### config.mk
export PLATFORM = ihp-sg13g2
export DESIGN_NAME = mem_dump_reader_flat
export DESIGN_NICKNAME = d
export VERILOG_FILES = /design/src/rtl/mem_dump_reader_pkg.sv /design/src/rtl/mem_dump_reader_if.sv /design/src/rtl/mem_dump_reader_word_serializer.sv /design/src/rtl/mem_dump_reader.sv /design/src/flat_wrapper.sv
export SDC_FILE = /design/constraint.sdc
export NUM_CORES = 1
export LEC_CHECK = 0
export ABC_AREA = 1
export BUFFER_PORTS_ARGS = -buffer_cell sg13g2_buf_2
export CAP_MARGIN = 0
export CORE_MARGIN = 25
export CORE_UTILIZATION = 60
export CTS_CLUSTER_SIZE = 7
export DETAILED_ROUTE_END_ITERATION = 8
export GPL_TIMING_DRIVEN = 0
export PLACE_DENSITY = 0.93
export SLEW_MARGIN = 20
export SYNTH_ARGS = -nofsm -noshare
export SYNTH_HDL_FRONTEND = slang
export SYNTH_HIERARCHICAL = 1
export SYNTH_SLANG_ARGS = --single-unit
### constraint.sdc
create_clock -name clk -period 6.9 [get_ports clk]
set_input_delay 0.69 -clock clk [delete_from_list [all_inputs] [get_ports clk]]
set_output_delay 0.69 -clock clk [all_outputs]
set_load 0.02 [all_outputs]
### src/rtl/mem_dump_reader_pkg.sv
// Shared constants and FSM encoding for the memory dump reader (also used by the program loader).
// MEM_DUMP_CHECKSUM_EN adds the CKSUM state used for the checksum trailer.
package mem_dump_pkg;

    localparam int unsigned BYTES_PER_WORD    = 4;
    localparam logic [31:0] DEFAULT_BASE_ADDR = 32'h0000_0000;
    localparam int unsigned DEFAULT_MAX_WORDS = 1024;

    typedef enum logic [2:0] {
        ST_IDLE  = 3'd0,
        ST_REQ   = 3'd1,
        ST_WAIT  = 3'd2,
        ST_SHIFT = 3'd3,
        ST_FIN   = 3'd4
`ifdef MEM_DUMP_CHECKSUM_EN
        ,
        ST_CKSUM = 3'd5
`endif
    } state_t;

    function automatic logic [31:0] clamp_count(input logic [31:0] requested,
                                                input logic [31:0] limit);
        logic [31:0] result;
        if (requested > limit) begin
            result = limit;
        end else begin
            result = requested;
        end
        return result;
    endfunction

endpackage

### src/rtl/mem_dump_reader_if.sv
// Control, memory read port and byte stream of the dump reader bundled as one interface.
// master = the dump reader, slave = top level / memory / byte sink side.
interface mem_dump_reader_if;

    logic        start;
    logic [31:0] word_count;
    logic [31:0] mem_addr;
    logic        mem_re;
    logic        mem_ack;
    logic [31:0] mem_rdata;
    logic [7:0]  byte_data;
    logic        byte_valid;
    logic        byte_ready;
    logic        busy;
    logic        done;
    logic        truncated;
    logic [31:0] checksum;

    modport master (
        input  start, word_count, mem_ack, mem_rdata, byte_ready,
        output mem_addr, mem_re, byte_data, byte_valid, busy, done, truncated, checksum
    );

    modport slave (
        output start, word_count, mem_ack, mem_rdata, byte_ready,
        input  mem_addr, mem_re, byte_data, byte_valid, busy, done, truncated, checksum
    );

endinterface

### src/rtl/mem_dump_reader_word_serializer.sv
// 32-bit to 8-bit little-endian serializer with valid/ready output and a 2-bit byte counter.
// last_fire flags the handshake of the fourth byte so the caller can chain the next word.
module word_serializer (
    input  logic        clk,
    input  logic        rst,
    input  logic        load,
    input  logic [31:0] load_data,
    input  logic        byte_ready,
    output logic [7:0]  byte_data,
    output logic        byte_valid,
    output logic        last_fire
);

    logic [31:0] shift_r;
    logic [1:0]  idx_r;
    logic        valid_r;
    logic        fire_s;

    assign fire_s     = valid_r & byte_ready;
    assign last_fire  = fire_s & (idx_r == 2'd3);
    assign byte_data  = shift_r[7:0];
    assign byte_valid = valid_r;

    // Shift register: load wins over a handshake so a trailer word can follow back to back.
    always_ff @(posedge clk or posedge rst) begin
        if (rst) begin
            shift_r <= 32'h0000_0000;
            idx_r   <= 2'd0;
            valid_r <= 1'b0;
        end else if (load) begin
            shift_r <= load_data;
            idx_r   <= 2'd0;
            valid_r <= 1'b1;
        end else if (fire_s) begin
            shift_r <= {8'h00, shift_r[31:8]};
            idx_r   <= idx_r + 2'd1;
            valid_r <= (idx_r != 2'd3);
        end else begin
            shift_r <= shift_r;
            idx_r   <= idx_r;
            valid_r <= valid_r;
        end
    end

endmodule

### src/rtl/mem_dump_reader.sv
// Reads a word range back from memory and streams it out little-endian for host-side comparison.
// Optional MEM_DUMP_CHECKSUM_EN: running word checksum plus a 4-byte trailer before FIN.
module mem_dump_reader
    import mem_dump_pkg::*;
#(
    parameter logic [31:0] BASE_ADDR = DEFAULT_BASE_ADDR,
    parameter int unsigned MAX_WORDS = DEFAULT_MAX_WORDS
) (
    input  logic              clk,
    input  logic              rst,
    mem_dump_reader_if.master bus
);

    localparam logic [31:0] MAX_WORDS_C = 32'(MAX_WORDS);
    localparam logic [31:0] WORD_STRIDE = 32'(BYTES_PER_WORD);

    state_t      state_r;
    state_t      next_state_s;
    logic [31:0] count_r;
    logic [31:0] words_done_r;
    logic [31:0] mem_addr_r;
    logic [31:0] clamped_s;
    logic        mem_re_r;
    logic        busy_r;
    logic        done_r;
    logic        truncated_r;
    logic        accept_s;
    logic        capture_s;
    logic        next_word_s;
    logic        to_fin_s;
    logic        ser_load_s;
    logic [31:0] ser_load_data_s;
    logic        last_fire_s;
    logic [7:0]  ser_byte_s;
    logic        ser_valid_s;

    assign clamped_s = clamp_count(bus.word_count, MAX_WORDS_C);

`ifdef MEM_DUMP_CHECKSUM_EN
    logic [31:0] checksum_r;

    // Modulo-2^32 sum of every captured word, restarted by each accepted start.
    always_ff @(posedge clk or posedge rst) begin
        if (rst) begin
            checksum_r <= 32'h0000_0000;
        end else if (accept_s) begin
            checksum_r <= 32'h0000_0000;
        end else if (capture_s) begin
            checksum_r <= checksum_r + bus.mem_rdata;
        end else begin
            checksum_r <= checksum_r;
        end
    end

    assign bus.checksum = checksum_r;
`else
    assign bus.checksum = 32'h0000_0000;
`endif

    // FSM state register.
    always_ff @(posedge clk or posedge rst) begin
        if (rst) begin
            state_r <= ST_IDLE;
        end else begin
            state_r <= next_state_s;
        end
    end

    // Next-state logic and one-cycle control strobes for the datapath.
    always_comb begin
        next_state_s    = state_r;
        accept_s        = 1'b0;
        capture_s       = 1'b0;
        next_word_s     = 1'b0;
        to_fin_s        = 1'b0;
        ser_load_s      = 1'b0;
        ser_load_data_s = bus.mem_rdata;
        case (state_r)
            ST_IDLE: begin
                if (bus.start) begin
                    accept_s = 1'b1;
                    if (clamped_s == 32'd0) begin
                        to_fin_s     = 1'b1;
                        next_state_s = ST_FIN;
                    end else begin
                        next_state_s = ST_REQ;
                    end
                end else begin
                    next_state_s = ST_IDLE;
                end
            end
            ST_REQ, ST_WAIT: begin
                if (mem_re_r && bus.mem_ack) begin
                    capture_s    = 1'b1;
                    ser_load_s   = 1'b1;
                    next_state_s = ST_SHIFT;
                end else begin
                    next_state_s = ST_WAIT;
                end
            end
            ST_SHIFT: begin
                if (last_fire_s) begin
                    if ((words_done_r + 32'd1) < count_r) begin
                        next_word_s  = 1'b1;
                        next_state_s = ST_REQ;
                    end else begin
`ifdef MEM_DUMP_CHECKSUM_EN
                        ser_load_s      = 1'b1;
                        ser_load_data_s = checksum_r;
                        next_state_s    = ST_CKSUM;
`else
                        to_fin_s     = 1'b1;
                        next_state_s = ST_FIN;
`endif
                    end
                end else begin
                    next_state_s = ST_SHIFT;
                end
            end
`ifdef MEM_DUMP_CHECKSUM_EN
            ST_CKSUM: begin
                if (last_fire_s) begin
                    to_fin_s     = 1'b1;
                    next_state_s = ST_FIN;
                end else begin
                    next_state_s = ST_CKSUM;
                end
            end
`endif
            ST_FIN: begin
                next_state_s = ST_IDLE;
            end
            default: begin
                next_state_s = ST_IDLE;
            end
        endcase
    end

    // Request/address/word bookkeeping; mem_re stays up until the ack cycle.
    always_ff @(posedge clk or posedge rst) begin
        if (rst) begin
            count_r      <= 32'd0;
            words_done_r <= 32'd0;
            mem_addr_r   <= BASE_ADDR;
            mem_re_r     <= 1'b0;
            truncated_r  <= 1'b0;
        end else if (accept_s) begin
            count_r      <= clamped_s;
            words_done_r <= 32'd0;
            mem_addr_r   <= BASE_ADDR;
            mem_re_r     <= (clamped_s != 32'd0);
            truncated_r  <= (bus.word_count > MAX_WORDS_C);
        end else if (capture_s) begin
            mem_re_r <= 1'b0;
        end else if (next_word_s) begin
            words_done_r <= words_done_r + 32'd1;
            mem_addr_r   <= mem_addr_r + WORD_STRIDE;
            mem_re_r     <= 1'b1;
        end else begin
            mem_re_r <= mem_re_r;
        end
    end

    // Status flags: done/busy follow FIN entry, an accepted start re-arms them.
    always_ff @(posedge clk or posedge rst) begin
        if (rst) begin
            busy_r <= 1'b0;
            done_r <= 1'b0;
        end else if (to_fin_s) begin
            busy_r <= 1'b0;
            done_r <= 1'b1;
        end else if (accept_s) begin
            busy_r <= 1'b1;
            done_r <= 1'b0;
        end else begin
            busy_r <= busy_r;
            done_r <= done_r;
        end
    end

    word_serializer u_serializer (
        .clk        (clk),
        .rst        (rst),
        .load       (ser_load_s),
        .load_data  (ser_load_data_s),
        .byte_ready (bus.byte_ready),
        .byte_data  (ser_byte_s),
        .byte_valid (ser_valid_s),
        .last_fire  (last_fire_s)
    );

    assign bus.mem_addr   = mem_addr_r;
    assign bus.mem_re     = mem_re_r;
    assign bus.busy       = busy_r;
    assign bus.done       = done_r;
    assign bus.truncated  = truncated_r;
    assign bus.byte_data  = ser_byte_s;
    assign bus.byte_valid = ser_valid_s;

endmodule
### src/flat_wrapper.sv
// flat-port wrapper written by rule: the top's interface ports become plain ports
module mem_dump_reader_flat import mem_dump_pkg::*;
#(
    parameter logic [31:0] BASE_ADDR = DEFAULT_BASE_ADDR,
    parameter int unsigned MAX_WORDS = DEFAULT_MAX_WORDS
)
  (clk, rst, bus_start, bus_word_count, bus_mem_ack, bus_mem_rdata, bus_byte_ready, bus_mem_addr, bus_mem_re, bus_byte_data, bus_byte_valid, bus_busy, bus_done, bus_truncated, bus_checksum);
  mem_dump_reader_if bus_i ();
  input  logic clk;
  input  logic rst;
  input wire logic [$bits(bus_i.start)-1:0] bus_start;
  input wire logic [$bits(bus_i.word_count)-1:0] bus_word_count;
  input wire logic [$bits(bus_i.mem_ack)-1:0] bus_mem_ack;
  input wire logic [$bits(bus_i.mem_rdata)-1:0] bus_mem_rdata;
  input wire logic [$bits(bus_i.byte_ready)-1:0] bus_byte_ready;
  output wire logic [$bits(bus_i.mem_addr)-1:0] bus_mem_addr;
  output wire logic [$bits(bus_i.mem_re)-1:0] bus_mem_re;
  output wire logic [$bits(bus_i.byte_data)-1:0] bus_byte_data;
  output wire logic [$bits(bus_i.byte_valid)-1:0] bus_byte_valid;
  output wire logic [$bits(bus_i.busy)-1:0] bus_busy;
  output wire logic [$bits(bus_i.done)-1:0] bus_done;
  output wire logic [$bits(bus_i.truncated)-1:0] bus_truncated;
  output wire logic [$bits(bus_i.checksum)-1:0] bus_checksum;
  assign bus_i.start = bus_start;
  assign bus_i.word_count = bus_word_count;
  assign bus_i.mem_ack = bus_mem_ack;
  assign bus_i.mem_rdata = bus_mem_rdata;
  assign bus_i.byte_ready = bus_byte_ready;
  assign bus_mem_addr = bus_i.mem_addr;
  assign bus_mem_re = bus_i.mem_re;
  assign bus_byte_data = bus_i.byte_data;
  assign bus_byte_valid = bus_i.byte_valid;
  assign bus_busy = bus_i.busy;
  assign bus_done = bus_i.done;
  assign bus_truncated = bus_i.truncated;
  assign bus_checksum = bus_i.checksum;
  mem_dump_reader #(.BASE_ADDR(BASE_ADDR), .MAX_WORDS(MAX_WORDS)) u_core (.clk(clk), .rst(rst), .bus(bus_i));
endmodule
## Word-level counts from Yosys, hierarchy flattened

Index checks and enable logic that the tools add are counted.
Widths: inputs -> output; s select.

| operators by class | value |
|---|---|
| add/subtract/negate cells | 3 |
| order comparisons | 2 |
| equality and inequality tests | 6 |
| mux-type cells | 38 |
| bitwise operators | 2 |
| reductions and logical operators | 10 |

Operator list:

| operator | count |
|---|---|
| $mux 32 | 9 |
| $add 32x1->32 const B | 1 |
| $add 32x3->32 const B | 1 |
| $gt 32x11->1 const B | 1 |
| $logic_not 32->1 | 1 |
| $lt 32x32->1 | 1 |
| $reduce_bool 32->1 | 1 |
| $mux 1 | 21 |
| $mux 3 | 4 |
| $pmux 3 s3 | 1 |
| $eq 3x2->1 const B | 2 |
| $reduce_bool 2->1 | 3 |
| $mux 2 | 2 |
| $eq 3x1->1 const B | 1 |
| $logic_not 3->1 | 1 |
| $reduce_bool 3->1 | 1 |
| $add 2x1->2 const B | 1 |
| $and 1x1->1 | 2 |
| $eq 2x2->1 const B | 1 |
| $ne 2x1->1 const B | 1 |
| $ne 2x2->1 const B | 1 |
| $pmux 1 s2 | 1 |
| $reduce_and 2->1 | 1 |
| $reduce_or 2->1 | 1 |
| $logic_and 1x1->1 | 1 |

| word-level totals | value |
|---|---|
| bits in registers | 138 |
| input bits | 69 |
| output and inout bits | 77 |
| word-level logic and storage cells | 72 |

## Longest topological paths before layout

Gate-level depths: netlist (run 1).

| depth | value |
|---|---|
| depth after elaboration | 8 |
| gate-level depth with buffers | 29 |
| mapped depth without buffers | 25 |

## Modules after synthesis

The synthesis (run 1) kept the hierarchy.

Modules (own cells, without submodules):

| module | times used | cells each | area each (um^2) | seq. area each (um^2) |
|---|---|---|---|---|
| mem_dump_reader | 1 | 655 | 8692.8 | 3919.1 |
| word_serializer | 1 | 232 | 3529.0 | 1714.6 |

## Worst setup path after synthesis (run 1)

Ideal clock, no wire load.

| timing | value |
|---|---|
| path kind | flip-flop to flip-flop |
| start point | register u_core.words_done_r[0] |
| end point | register u_core.mem_addr_r[5], in the netlist u_core/bus.mem_addr[5] |
| arrival | 2.257 ns |
| required time | 6.782 ns |
| slack | 4.525 ns |
| cell stages (with the launch flop) | 22 |
| buffers on the path | 4 |
| clock period less this slack | 2.375 ns |
| cells stage by stage | dfrbpq_1 -> buf_8 -> nand2_2 -> nor3_2 -> nand4_1 -> nor3_2 -> nand4_1 -> nor3_2 -> nand4_1 -> nor3_2 -> nand3_1 -> xnor2_1 -> nor2_1 -> nand3_1 -> nor2_1 -> nand3_1 -> buf_4 -> nand2_2 -> buf_8 -> buf_8 -> nand2_2 -> nand2_1 |

| between the ends | value |
|---|---|
| word-level cells in the longest chain between the ends | 7 |

Ends and longest elaborated chain:

| what | RTL line | RTL |
|---|---|---|
| from (decl) | mem_dump_reader.sv:20 | `logic [31:0] words_done_r;` |
| from (signal assigned) | mem_dump_reader.sv:156 | `words_done_r <= words_done_r + 32'd1;` |
| $add 32x1->32 | mem_dump_reader.sv:103 | `if ((words_done_r + 32'd1) < count_r) begin` |
| $lt 32x32->1 | mem_dump_reader.sv:103 |  |
| $mux 1 | mem_dump_reader.sv:103 |  |
| $mux 1 | mem_dump_reader.sv:102 | `if (last_fire_s) begin` |
| $mux 1 | mem_dump_reader.sv:78 | `case (state_r)` |
| $reduce_bool 2->1 (no source line) | -- |  |
| $reduce_and 2->1 (no source line) | -- |  |
| to (signal assigned) | mem_dump_reader.sv:157 | `mem_addr_r <= mem_addr_r + WORD_STRIDE;` |
| to (decl) | mem_dump_reader.sv:21 | `logic [31:0] mem_addr_r;` |

No other way between the ends.
A chain may end at the register's enable or synchronous reset.

## Final worst setup path (run 1)

| timing | value |
|---|---|
| start point | register u_core.words_done_r[0] |
| end point | register u_core.mem_addr_r[6], in the netlist u_core/bus.mem_addr[6] |

Same word-level chain as after synthesis.

==> run_results.csv, run 1 <==
group,metric,value,unit
synthesis,syn_avg_cell_area,13.8,um2
final_layout,multi_input_area,5270,um2
clock_tree,hold_buffers,0,
clock_tree,clk_latency,0.37,ns
clock_tree,cts_tree,"done",
route,drt-vias-per-instance,6.21,
outcome,violations,"fanout limit",
place,place.gp.congestion,0.590,
timing,setup-violations-final,0,
route,drt-initial-drc-count,666,
clock_tree,cts_setup_buffers,0,
final_layout,final_util,0.776,
power,cellLeakagePower,0.416,uW
synthesis,synth.most_common_cell,"nand2_1",
critical_path,cpMaxStageDelayCell,"nor3_2",
critical_path,crit_type,"flop to flop",
critical_path,cp_cell_sequence,"buf_8 > nand3_1 > nor3_1 > nand4_1 > nor3_2 > nand4_1 > nor3_1 > nand4_1 > nor3_1 > nand4_1 > nor3_1 > nor2b_1 > inv_1 > nand3_1 > buf_4 > nand2_2 > buf_8 > buf_1 > buf_8 > buf_1 > nand2_2 > nand2_1",
synthesis,synth.top_cells.by_count,"nand2_1 (231), dfrbpq_1 (115), inv_1 (86)",
floorplan,fp-row-count,37,
final_layout,final-seq-area,5630,um2
timing,drv_fanout,1,
grt,track_usage,0.114,
min_path,hp-class,"flop to flop",
timing,fin_skew,0.00737,ns
clock_tree,cts_buffers,49,
floorplan,die_y,193,um
synthesis,synth.area.top_cells,"dfrbpq_1 (46%), nand2_1 (14%), nand2_2 (6.4%)",
route,maxUsedRoutingLayer,"Metal5",
critical_path,max_stage_delay,0.28,ns
route,wirelength,31400,um
final_layout,diodes,0,
floorplan,nWellTaps,0,
route,wl_metal4,2990,um
timing,rsz0062_at_grt,"false",
timing,fin_crit_sh,0.543,
synthesis,yosysSeqAreaShare,0.461,
route,ant_nets,0,
floorplan,io_pins,146,
synthesis,synth_top_area_cell,"dfrbpq_1",
critical_path,crit_required,7.15,ns
timing,hold_ws,0.281,ns
power,cellPowerDensity,123,nW/um2
timing,tightest_slew,0.334,ns
place,post-dp-hpwl,20000,um
timing,finalSetupTns,0,ns
critical_path,regToRegSetupSlack,3.15,ns
timing,fmax,267,MHz
clock_tree,cts_resized,0,
timing,max-slew-margin-rel,0.867,
grt,grt_pass1_wl,48000,um
run,max-cap-violations,0,
outcome,status,"complete, but fails checks",
place,dp.cells,1084,
synthesis,yosys_warnings,5,
timing,slew_viol_final,0,
final_layout,syn_to_final_growth,26.2,%
place,place_area,13900,um2
critical_path,crit_family,"simple AND/OR/NAND/NOR gates",
synthesis,syn_inst,887,
clock_tree,clk_pin_slew,0.02,ns
final_layout,fin_area,15400,um2
floorplan,die_area,37100,um2
floorplan,start_util,0.615,
floorplan,core,19900,um2
synthesis,synth_top_area_frac,0.461,
synthesis,syn-cell-area,12200,um2
route,route.metal3.wl,12400,um
critical_path,cp-start-kind,"flop",
critical_path,crit_arrival,4.00,ns
grt,overflow,0,
place,portBuffers,111,
route,route.detailed.drc,0,
synthesis,yosysUniqueCellTypes,28,
grt,antenna_found_initial,0,
route,drtPass1Iterations,6,
clock_tree,cts.path.max_buffers,3,
clock_tree,clockRootBuffer,"buf_8",
critical_path,crit_fanout,8,
final_layout,fin_nets,1204,
critical_path,end_kind,"flop",
clock_tree,htree_levels,5,
route,avgRoutedWirePerCell,27.4,um
power,peakVddDrop,3.55,mV
synthesis,synth_ff_type,"dfrbpq_1",
synthesis,synth-seq-cells,115,
critical_path,crit_buf_inv,7,
final_layout,finalNonFillerCells,1146,
timing,period_needed,3.75,ns
grt,grt_start_max_net_pins,17,
final_layout,fill_cells,745,
final_layout,drive_above_1_share,0.229,
route,wl_metal2,16000,um
floorplan,die_w,193,um
grt,grt_pass1_vias,6794,
clock_tree,clock-sinks,115,
route,via_count,7117,
timing,hold_viol_final,0,
==> cell usage in the layout, fill, tap and decap left out, drive strengths merged, types with 7 or more instances in the layout <==
| master | synthesis | layout |
|---|---|---|
| inv | 89 | 102 |
| nand2b | 9 | 9 |
| nand3 | 62 | 62 |
| nor3 | 44 | 44 |
| nor2 | 84 | 84 |
| a21oi | 17 | 17 |
| nor4 | 7 | 7 |
| tielo | 1 | 34 |
| nor2b | 11 | 11 |
| nand2 | 303 | 303 |
| o21ai | 22 | 22 |
| nand4 | 26 | 26 |
| xnor2 | 15 | 15 |
| dfrbpq | 115 | 115 |
| buf | 77 | 290 |
==> sequential cells by signal, summed over array words and instances (netlist names) <==
name                            flops
u_core/u_serializer/shift_r        32
u_core/words_done_r                32
u_core/bus.mem_addr                30
u_core/count_r                     11
u_core/state_r                      3
u_core/u_serializer/idx_r           2
u_core/bus.busy                     1
u_core/bus.done                     1
u_core/bus.mem_re                   1
u_core/bus.truncated                1
u_core/u_serializer/byte_valid      1
==> logic make-up after synthesis <==
group / share of synthesized area
compound gates: 0.0298
xor+xnor: 0.0202
buf+inv: 0.107
flops: 0.461
other cells: 0.000594
simple gates: 0.381
==> per-stage QoR <==
step	setup slack, ns	total power, uW
6_report	3.15	1890
5_1_grt	2.87	1940
2_1_floorplan	4.52	910
3_3_place_gp	4.04	926
3_5_place_dp	3.57	927
4_1_cts	3.22	1890
==> final cells by class <==
type,instances,share of cell area
Inverter,89,0.0332
Multi-Input combinational cell,605,0.341
Sequential cell,115,0.365
Clock inverter,13,0.00459
Buffer,77,0.0520
Tie cell,34,0.0160
Timing Repair Buffer,164,0.0902
Clock buffer,49,0.0975
==> tightest hold or removal path, delay by kind of cell (launching register included) <==
kind,cells,cell delay [ns]
DFF,1,0.18
and+or+nand+nor,2,0.07
==> path summary, 6_finish.rpt <==
kind / from / end / cells after the start
worst max-delay path: u_core/words_done_r[0]$_DFFE_PP0P_ / u_core/bus.mem_addr[6]$_DFFE_PP0P_ / 22
worst min-delay path: u_core/u_serializer/shift_r[3]$_DFFE_PP0P_ / u_core/u_serializer/shift_r[3]$_DFFE_PP0P_ / 2
worst max register to register: u_core/words_done_r[0]$_DFFE_PP0P_ / u_core/bus.mem_addr[6]$_DFFE_PP0P_ / 22
worst min register to register: u_core/u_serializer/shift_r[3]$_DFFE_PP0P_ / u_core/u_serializer/shift_r[3]$_DFFE_PP0P_ / 2
max in group asynchronous: rst / u_core/words_done_r[30]$_DFFE_PP0P_ / 5
min in group asynchronous: rst / u_core/u_serializer/shift_r[23]$_DFFE_PP0P_ / 4
==> per-layer routing <==
layer | up-vias | global-route usage
Metal5 | - | 0
Metal4 | 5 | 0.0103
Metal3 | 480 | 0.158
Metal2 | 3300 | 0.306
Metal1 | 3332 | -
==> report_power, final <==
group	switching (uW)	total (uW)	internal, uW
Combinational	24.7	39.8	15.0
Sequential	0	883	883
Clock	278	970	692
Note: power is estimated with default switching activity, not from simulation.
==> inputs of run 2 (changes only) <==
--- a/config.mk
+++ b/config.mk
@@ -9,11 +9,11 @@
 export BUFFER_PORTS_ARGS = -buffer_cell sg13g2_buf_2
 export CAP_MARGIN = 0
 export CORE_MARGIN = 25
-export CORE_UTILIZATION = 60
+export CORE_UTILIZATION = 50
 export CTS_CLUSTER_SIZE = 7
 export DETAILED_ROUTE_END_ITERATION = 8
 export GPL_TIMING_DRIVEN = 0
-export PLACE_DENSITY = 0.93
+export PLACE_DENSITY = 0.83
 export SLEW_MARGIN = 20
 export SYNTH_ARGS = -nofsm -noshare
 export SYNTH_HDL_FRONTEND = slang
==> constraint.sdc (replaced) <==
create_clock -name clk -period 3.4 [get_ports clk]
set_input_delay 0.34 -clock clk [delete_from_list [all_inputs] [get_ports clk]]
set_output_delay 0.34 -clock clk [all_outputs]
set_load 0.02 [all_outputs]
==> run 2 against run 1 <==
Net effect:
- the run still ends with fanout limit unresolved
- die area grew 15%
- design area grew 0.52%
- cell count grew 0.70%
- maximum frequency grew 23%
- clock power grew 100%
- utilization shrank 12 points
- sequential share of layout area shrank 0.19 points
- wire length shrank 17%
- flip-flop and latch count is the same
- power grew 100%
==> run_results.csv, run 2 (synthesis gave the netlist of run 1 again) <==
group,metric,value,unit
power,cellLeakagePower,0.622,uW
outcome,status,"complete, but fails checks",
place,portBuffers,111,
final_layout,fin_nets,1212,
min_path,hold_depth,3,
grt,grt_pass1_wl,40700,um
route,wirelength,26200,um
floorplan,start_util,0.520,
critical_path,r2r_start,"u_core/words_done_r[0]$_DFFE_PP0P_",
route,drt-vias-per-instance,5.41,
route,route.detailed.drc,0,
clock_tree,clk_pin_slew,0.02,ns
final_layout,diodes,0,
floorplan,die_area,42600,um2
floorplan,die_w,206,um
power,p_total,3820,uW
timing,drv_fanout,1,
power,cellPowerDensity,246,nW/um2
critical_path,crit_type,"flop to flop",
clock_tree,hold_buffers,0,
place,place.gp.congestion,0.590,
grt,antenna_found_initial,0,
clock_tree,cts.path.max_buffers,3,
route,ant_nets,0,
route,drt-initial-drc-count,435,
timing,fmax,327,MHz
critical_path,crit_arrival,3.30,ns
timing,fin_skew,0.00576,ns
final_layout,final_util,0.659,
critical_path,reg2reg_depth,25,
critical_path,cp-start-kind,"flop",
clock_tree,cts_tree,"done",
clock_tree,clk_latency,0.37,ns
route,avgRoutedWirePerCell,22.7,um
timing,fin_crit_sh,0.898,
final_layout,drive_above_1_share,0.233,
final_layout,final_cell_mix,"nand2_1 (231), buf_2 (122), dfrbpq_1 (115)",
min_path,whs_endpoint,"u_core/u_serializer/shift_r[31]$_DFFE_PP0P_",
timing,slew_viol_final,0,
min_path,hp-start,"bus_mem_rdata[31]",
critical_path,rr_endpoint,"u_core/bus.mem_addr[10]$_DFFE_PP0P_",
final_layout,syn_to_final_growth,26.9,%
timing,tightest_slew,0.264,ns
grt,track_usage,0.0827,
floorplan,nWellTaps,0,
route,via_count,6247,
route,drtPass1Iterations,5,
timing,fin_ws,0.346,ns
grt,grt_pass1_vias,6332,
place,place_area,13900,um2
critical_path,end_kind,"flop",
clock_tree,htree_levels,5,
critical_path,regToRegSetupSlack,0.35,ns
critical_path,crit_required,3.65,ns
floorplan,io_pins,146,
final_layout,layout_commonest_cell,"nand2_1",
outcome,violations,"fanout limit",
floorplan,die_y,206,um
place,post-dp-hpwl,19800,um
power,peakVddDrop,6.19,mV
clock_tree,clock-sinks,115,
floorplan,fp-row-count,40,
critical_path,crit_fanout,8,
timing,max-slew-margin-rel,0.895,
timing,hold_viol_final,0,
clock_tree,clockRootBuffer,"buf_8",
place,place_ws,0.0895,ns
grt,grt_start_max_net_pins,17,
min_path,hp-class,"input pin to flop",
final_layout,fin_area,15500,um2
timing,period_needed,3.05,ns
timing,finalSetupTns,0,ns
timing,setup-violations-final,0,
clock_tree,cts_buffers,49,
run,max-cap-violations,0,
grt,overflow,0,
floorplan,core,23500,um2
[run 2: worst max path at each step]
stage                                        from                             endpoint  slack [ns]  cells after the start
2_1_floorplan  u_core/words_done_r[0]$_DFFE_PP0P_   u_core/bus.mem_addr[5]$_DFFE_PP0P_        1.02                     21
3_3_place_gp   u_core/words_done_r[0]$_DFFE_PP0P_  u_core/bus.mem_addr[13]$_DFFE_PP0P_        0.63                     22
3_5_place_dp   u_core/words_done_r[0]$_DFFE_PP0P_   u_core/bus.mem_addr[7]$_DFFE_PP0P_        0.09                     23
4_1_cts        u_core/words_done_r[0]$_DFFE_PP0P_   u_core/bus.mem_addr[6]$_DFFE_PP0P_        0.05                     23
5_1_grt        u_core/words_done_r[0]$_DFFE_PP0P_   u_core/bus.mem_addr[7]$_DFFE_PP0P_       -0.02                     25
6_report       u_core/words_done_r[0]$_DFFE_PP0P_  u_core/bus.mem_addr[10]$_DFFE_PP0P_        0.35                     25
[run 2: layout make-up]
type	count	area [um2]
Clock buffer	49	1500
Sequential cell	115	5630
Timing Repair Buffer	172	1460
Fill cell	1119	8010
Buffer	77	802
Clock inverter	13	70.8
Inverter	89	512
Tie cell	34	247
Multi-Input combinational cell	605	5270
[run 2: timing repair]
item	4_1_cts	5_1_grt
gates resized for setup	0	4
setup endpoints to repair	0	38
setup buffers	0	7
[run 2: worst max-delay path, stage by stage (launching register included)]
cell	delay, ns
dfrbpq_1	0.19
buf_8	0.08
nand2_2	0.07
nor3_2	0.13
nand4_1	0.20
nor3_2	0.12
nand4_1	0.26
nor3_2	0.13
nand4_1	0.14
buf_4	0.12
buf_1	0.08
xnor2_1	0.11
nor2_1	0.08
nand3_1	0.09
nor2_1	0.07
nand3_1	0.14
nor2_1	0.08
nand3_1	0.08
buf_4	0.12
nand2_2	0.04
buf_8	0.07
buf_2	0.15
buf_8	0.12
buf_2	0.15
nand2_2	0.07
nand2_1	0.03
[run 2: per-layer routing]
| metal | routed length [um] | share of wire | global-route usage | vias up |
|---|---|---|---|---|
| Metal1 | - | - | - | 3348 |
| Metal2 | 13500 | 0.52 | 0.204 | 2738 |
| Metal3 | 11700 | 0.45 | 0.133 | 159 |
| Metal4 | 981 | 0.038 | 0.00146 | 2 |
| Metal5 | 1 | 0.000038 | 0 | - |
[run 2: power by group]
| group | internal, uW | switching (uW) |
|---|---|---|
| sequential | 1790 | 0 |
| combinational | 30.6 | 49.2 |
| clock | 1400 | 540 |
[run 2: per-stage QoR]
step,hold slack [ns],std cells
global route,0.108,1154
global placement,0.272,1031
floorplan,0.263,920
CTS,0.111,1147
detailed placement,0.277,1085
finish,0.139,1154
==> inputs of run 3 (changes only) <==
--- a/config.mk
+++ b/config.mk
@@ -5,11 +5,10 @@
 export SDC_FILE = /design/constraint.sdc
 export NUM_CORES = 1
 export LEC_CHECK = 0
-export ABC_AREA = 1
 export BUFFER_PORTS_ARGS = -buffer_cell sg13g2_buf_2
 export CAP_MARGIN = 0
 export CORE_MARGIN = 25
-export CORE_UTILIZATION = 50
+export CORE_UTILIZATION = 49
 export CTS_CLUSTER_SIZE = 7
 export DETAILED_ROUTE_END_ITERATION = 8
 export GPL_TIMING_DRIVEN = 0
==> run 3 against run 2 <==
Net effect:
- the flow still finishes with violations (fanout limit)
- power grew 30%
- clock skew is 0.010 ns higher
- critical endpoint is now u_core/bus.mem_addr[20]$_DFFE_PP0P_
- critical path depth shrank 8
- sequential share of layout area is 2.6 points higher
- hold slack worse by 0.0058 ns
- flip-flop and latch count is the same
- via count decreased by 13%
- utilization decreased by 0.78 points
- largest cell class unchanged
- synthesized cell count decreased by 26%
- count of clock-buffer cells in the layout is the same
- non-clock buffer count rose by 1
==> run_results.csv, run 3 <==
group,metric,value,unit
timing,setup-violations-final,0,
timing,fin_crit_sh,0.770,
grt,track_usage,0.0870,
critical_path,regToRegSetupSlack,0.78,ns
clock_tree,htree_levels,5,
final_layout,drive_above_1_share,0.212,
place,post-dp-hpwl,19900,um
floorplan,start_util,0.507,
synthesis,syn-cell-area,11300,um2
power,switchingPower,1010,uW
clock_tree,cts.path.max_buffers,3,
min_path,hp-class,"input pin to flop",
route,avgRoutedWirePerCell,28.6,um
min_path,hold_depth,3,
place,portBuffers,111,
clock_tree,clk_pin_slew,0.03,ns
grt,antenna_found_initial,0,
synthesis,yosys_warnings,5,
timing,period_needed,2.62,ns
timing,fin_skew,0.0158,ns
timing,max-slew-margin-rel,0.843,
final_layout,syn_to_final_growth,28.6,%
timing,rsz0062_at_grt,"false",
final_layout,fill_cells,1048,
floorplan,io_pins,146,
route,route.detailed.drc,0,
route,via_count,5418,
synthesis,synth.top_cells.by_count,"dfrbpq_1 (115), buf_1 (55), mux2_1 (54)",
synthesis,synth_top_area_frac,0.500,
timing,tightest_slew,0.393,ns
clock_tree,cts_buffers,49,
clock_tree,cts_tree,"done",
power,cellPowerDensity,342,nW/um2
synthesis,yosysUniqueCellTypes,33,
power,peakVddDrop,2.86,mV
run,max-cap-violations,0,
critical_path,crit_arrival,2.85,ns
power,pwr-share-clk,0.397,
floorplan,fp-row-count,39,
clock_tree,cts_setup_buffers,0,
route,wirelength,26100,um
critical_path,crit_fanout,8,
critical_path,crit_required,3.63,ns
clock_tree,clock-sinks,115,
timing,finalSetupTns,0,ns
final_layout,diodes,0,
timing,hold_viol_final,0,
synthesis,yosysSeqAreaShare,0.500,
timing,drv_fanout,1,
timing,fmax,382,MHz
route,drt-initial-drc-count,290,
final_layout,finalNonFillerCells,914,
synthesis,syn_avg_cell_area,17.2,um2
critical_path,end_kind,"flop",
critical_path,crit_type,"flop to flop",
synthesis,synth.most_common_cell,"dfrbpq_1",
outcome,status,"complete, but fails checks",
synthesis,synth.area.top_cells,"dfrbpq_1 (50%), mux2_1 (8.7%), buf_1 (3.5%)",
floorplan,die_area,40600,um2
power,seqPwrFrac,0.451,
synthesis,synth-seq-cells,115,
outcome,violations,"fanout limit",
route,ant_nets,0,
synthesis,syn_inst,653,
floorplan,nWellTaps,0,
floorplan,die_w,202,um
synthesis,synth_ff_type,"dfrbpq_1",
grt,overflow,0,
clock_tree,hold_buffers,0,
critical_path,reg2reg_depth,17,
critical_path,cp-start-kind,"flop",
clock_tree,cts_resized,0,
timing,slew_viol_final,0,
grt,grt_pass1_wl,39500,um
power,cellLeakagePower,0.600,uW
grt,grt_start_max_net_pins,17,
route,drt-vias-per-instance,5.93,
place,dp.cells,852,
floorplan,die_y,202,um
power,p_total,4960,uW
clock_tree,clk_latency,0.37,ns
final_layout,layout_commonest_cell,"buf_2",
grt,grt_pass1_vias,5544,
route,drtPass1Iterations,4,
floorplan,core,22200,um2
place,place.gp.congestion,0.569,
power,switching_share,0.204,
final_layout,fin_nets,972,
power,pwr-share-comb,0.152,
clock_tree,clockRootBuffer,"buf_8",
final_layout,final_cell_mix,"buf_2 (116), dfrbpq_1 (115), buf_1 (110)",
synthesis,synth_top_area_cell,"dfrbpq_1",
power,power.internal,3950,uW
## run 3: cell count changes after synthesis, sizes merged, moves of 19 or more
cell and delta:
a21oi +22, and2 +33, inv -55, mux2 +54
nand2 -253, nand3 -37, nor2 -59, nor3 -30
o21ai +22, or3 +19
## run 3: path summary, 6_finish.rpt
kind,endpoint,startpoint
min in group asynchronous,u_core/u_serializer/shift_r[14]$_DFFE_PP0P_,rst
max in group asynchronous,u_core/words_done_r[19]$_DFFE_PP0P_,rst
max reg2reg,u_core/bus.mem_addr[20]$_DFFE_PP0P_,u_core/words_done_r[0]$_DFFE_PP0P_
min reg2reg,u_core/words_done_r[28]$_DFFE_PP0P_,u_core/words_done_r[28]$_DFFE_PP0P_
min,u_core/u_serializer/shift_r[24]$_DFFE_PP0P_,bus_mem_rdata[24]
max,u_core/bus.mem_addr[20]$_DFFE_PP0P_,u_core/words_done_r[0]$_DFFE_PP0P_
## run 3: final cells by class
type,count,area [um2],share of cell area
clock buffers,49,1500,0.104
multi-input cells,419,4520,0.312
flip-flops and latches,115,5630,0.389
inverters,34,185,0.0128
repair buffers,166,1410,0.0971
clock inverters,13,70.8,0.00489
tie cells,34,247,0.0170
plain buffers,84,911,0.0629
## run 3: worst max-delay path, stage by stage, from the launching register on
cell	delay, ns
dfrbpq_1	0.19
buf_8	0.08
buf_1	0.15
and4_1	0.20
buf_4	0.10
buf_1	0.17
a22oi_1	0.11
or3_1	0.16
a221oi_1	0.11
nor2b_1	0.18
a21o_1	0.13
buf_4	0.09
buf_8	0.07
buf_1	0.19
buf_4	0.17
buf_1	0.19
o21ai_1	0.11
a21oi_1	0.10
## run 3: power by group through the flow
stage | sequential (uW) | clock [uW] | combinational, uW
finish | 2240 | 1970 | 753
global route | 2250 | 2050 | 821
CTS | 2240 | 1970 | 757
detailed placement | 2250 | 0 | 746
global placement | 2250 | 0 | 697
floorplan | 2250 | 0 | 514
## run 3: through the flow
stage                     utilization  area, um2  hold slack, ns  setup WS (ns)
after floorplan                     -      11500           0.264           1.46
final                           0.652      14500           0.133          0.782
after detailed placement        0.581      12900           0.278          0.864
after global routing            0.652      14500          0.0952          0.630
after CTS                       0.652      14500           0.124          0.830
after global placement          0.563      12500           0.275          0.907
## run 3: layer usage
metal,vias up,GRT usage,routed length [um]
Metal1,2805,-,-
Metal2,2469,0.214,13400
Metal3,144,0.140,12000
Metal4,0,0.00166,734
Metal5,-,0,0
## run 3: logic make-up (layout without fill, tap and decap cells)
logic type	Yosys count	after routing	synth area share
AOI/OAI and AO/OA	119	119	0.106
xor gates and xnor gates	7	7	0.00902
buffers and inverters	118	346	0.0973
DFF	115	115	0.500
muxes	54	54	0.0870
other	1	34	0.000645
and+or+nand+nor	239	239	0.199
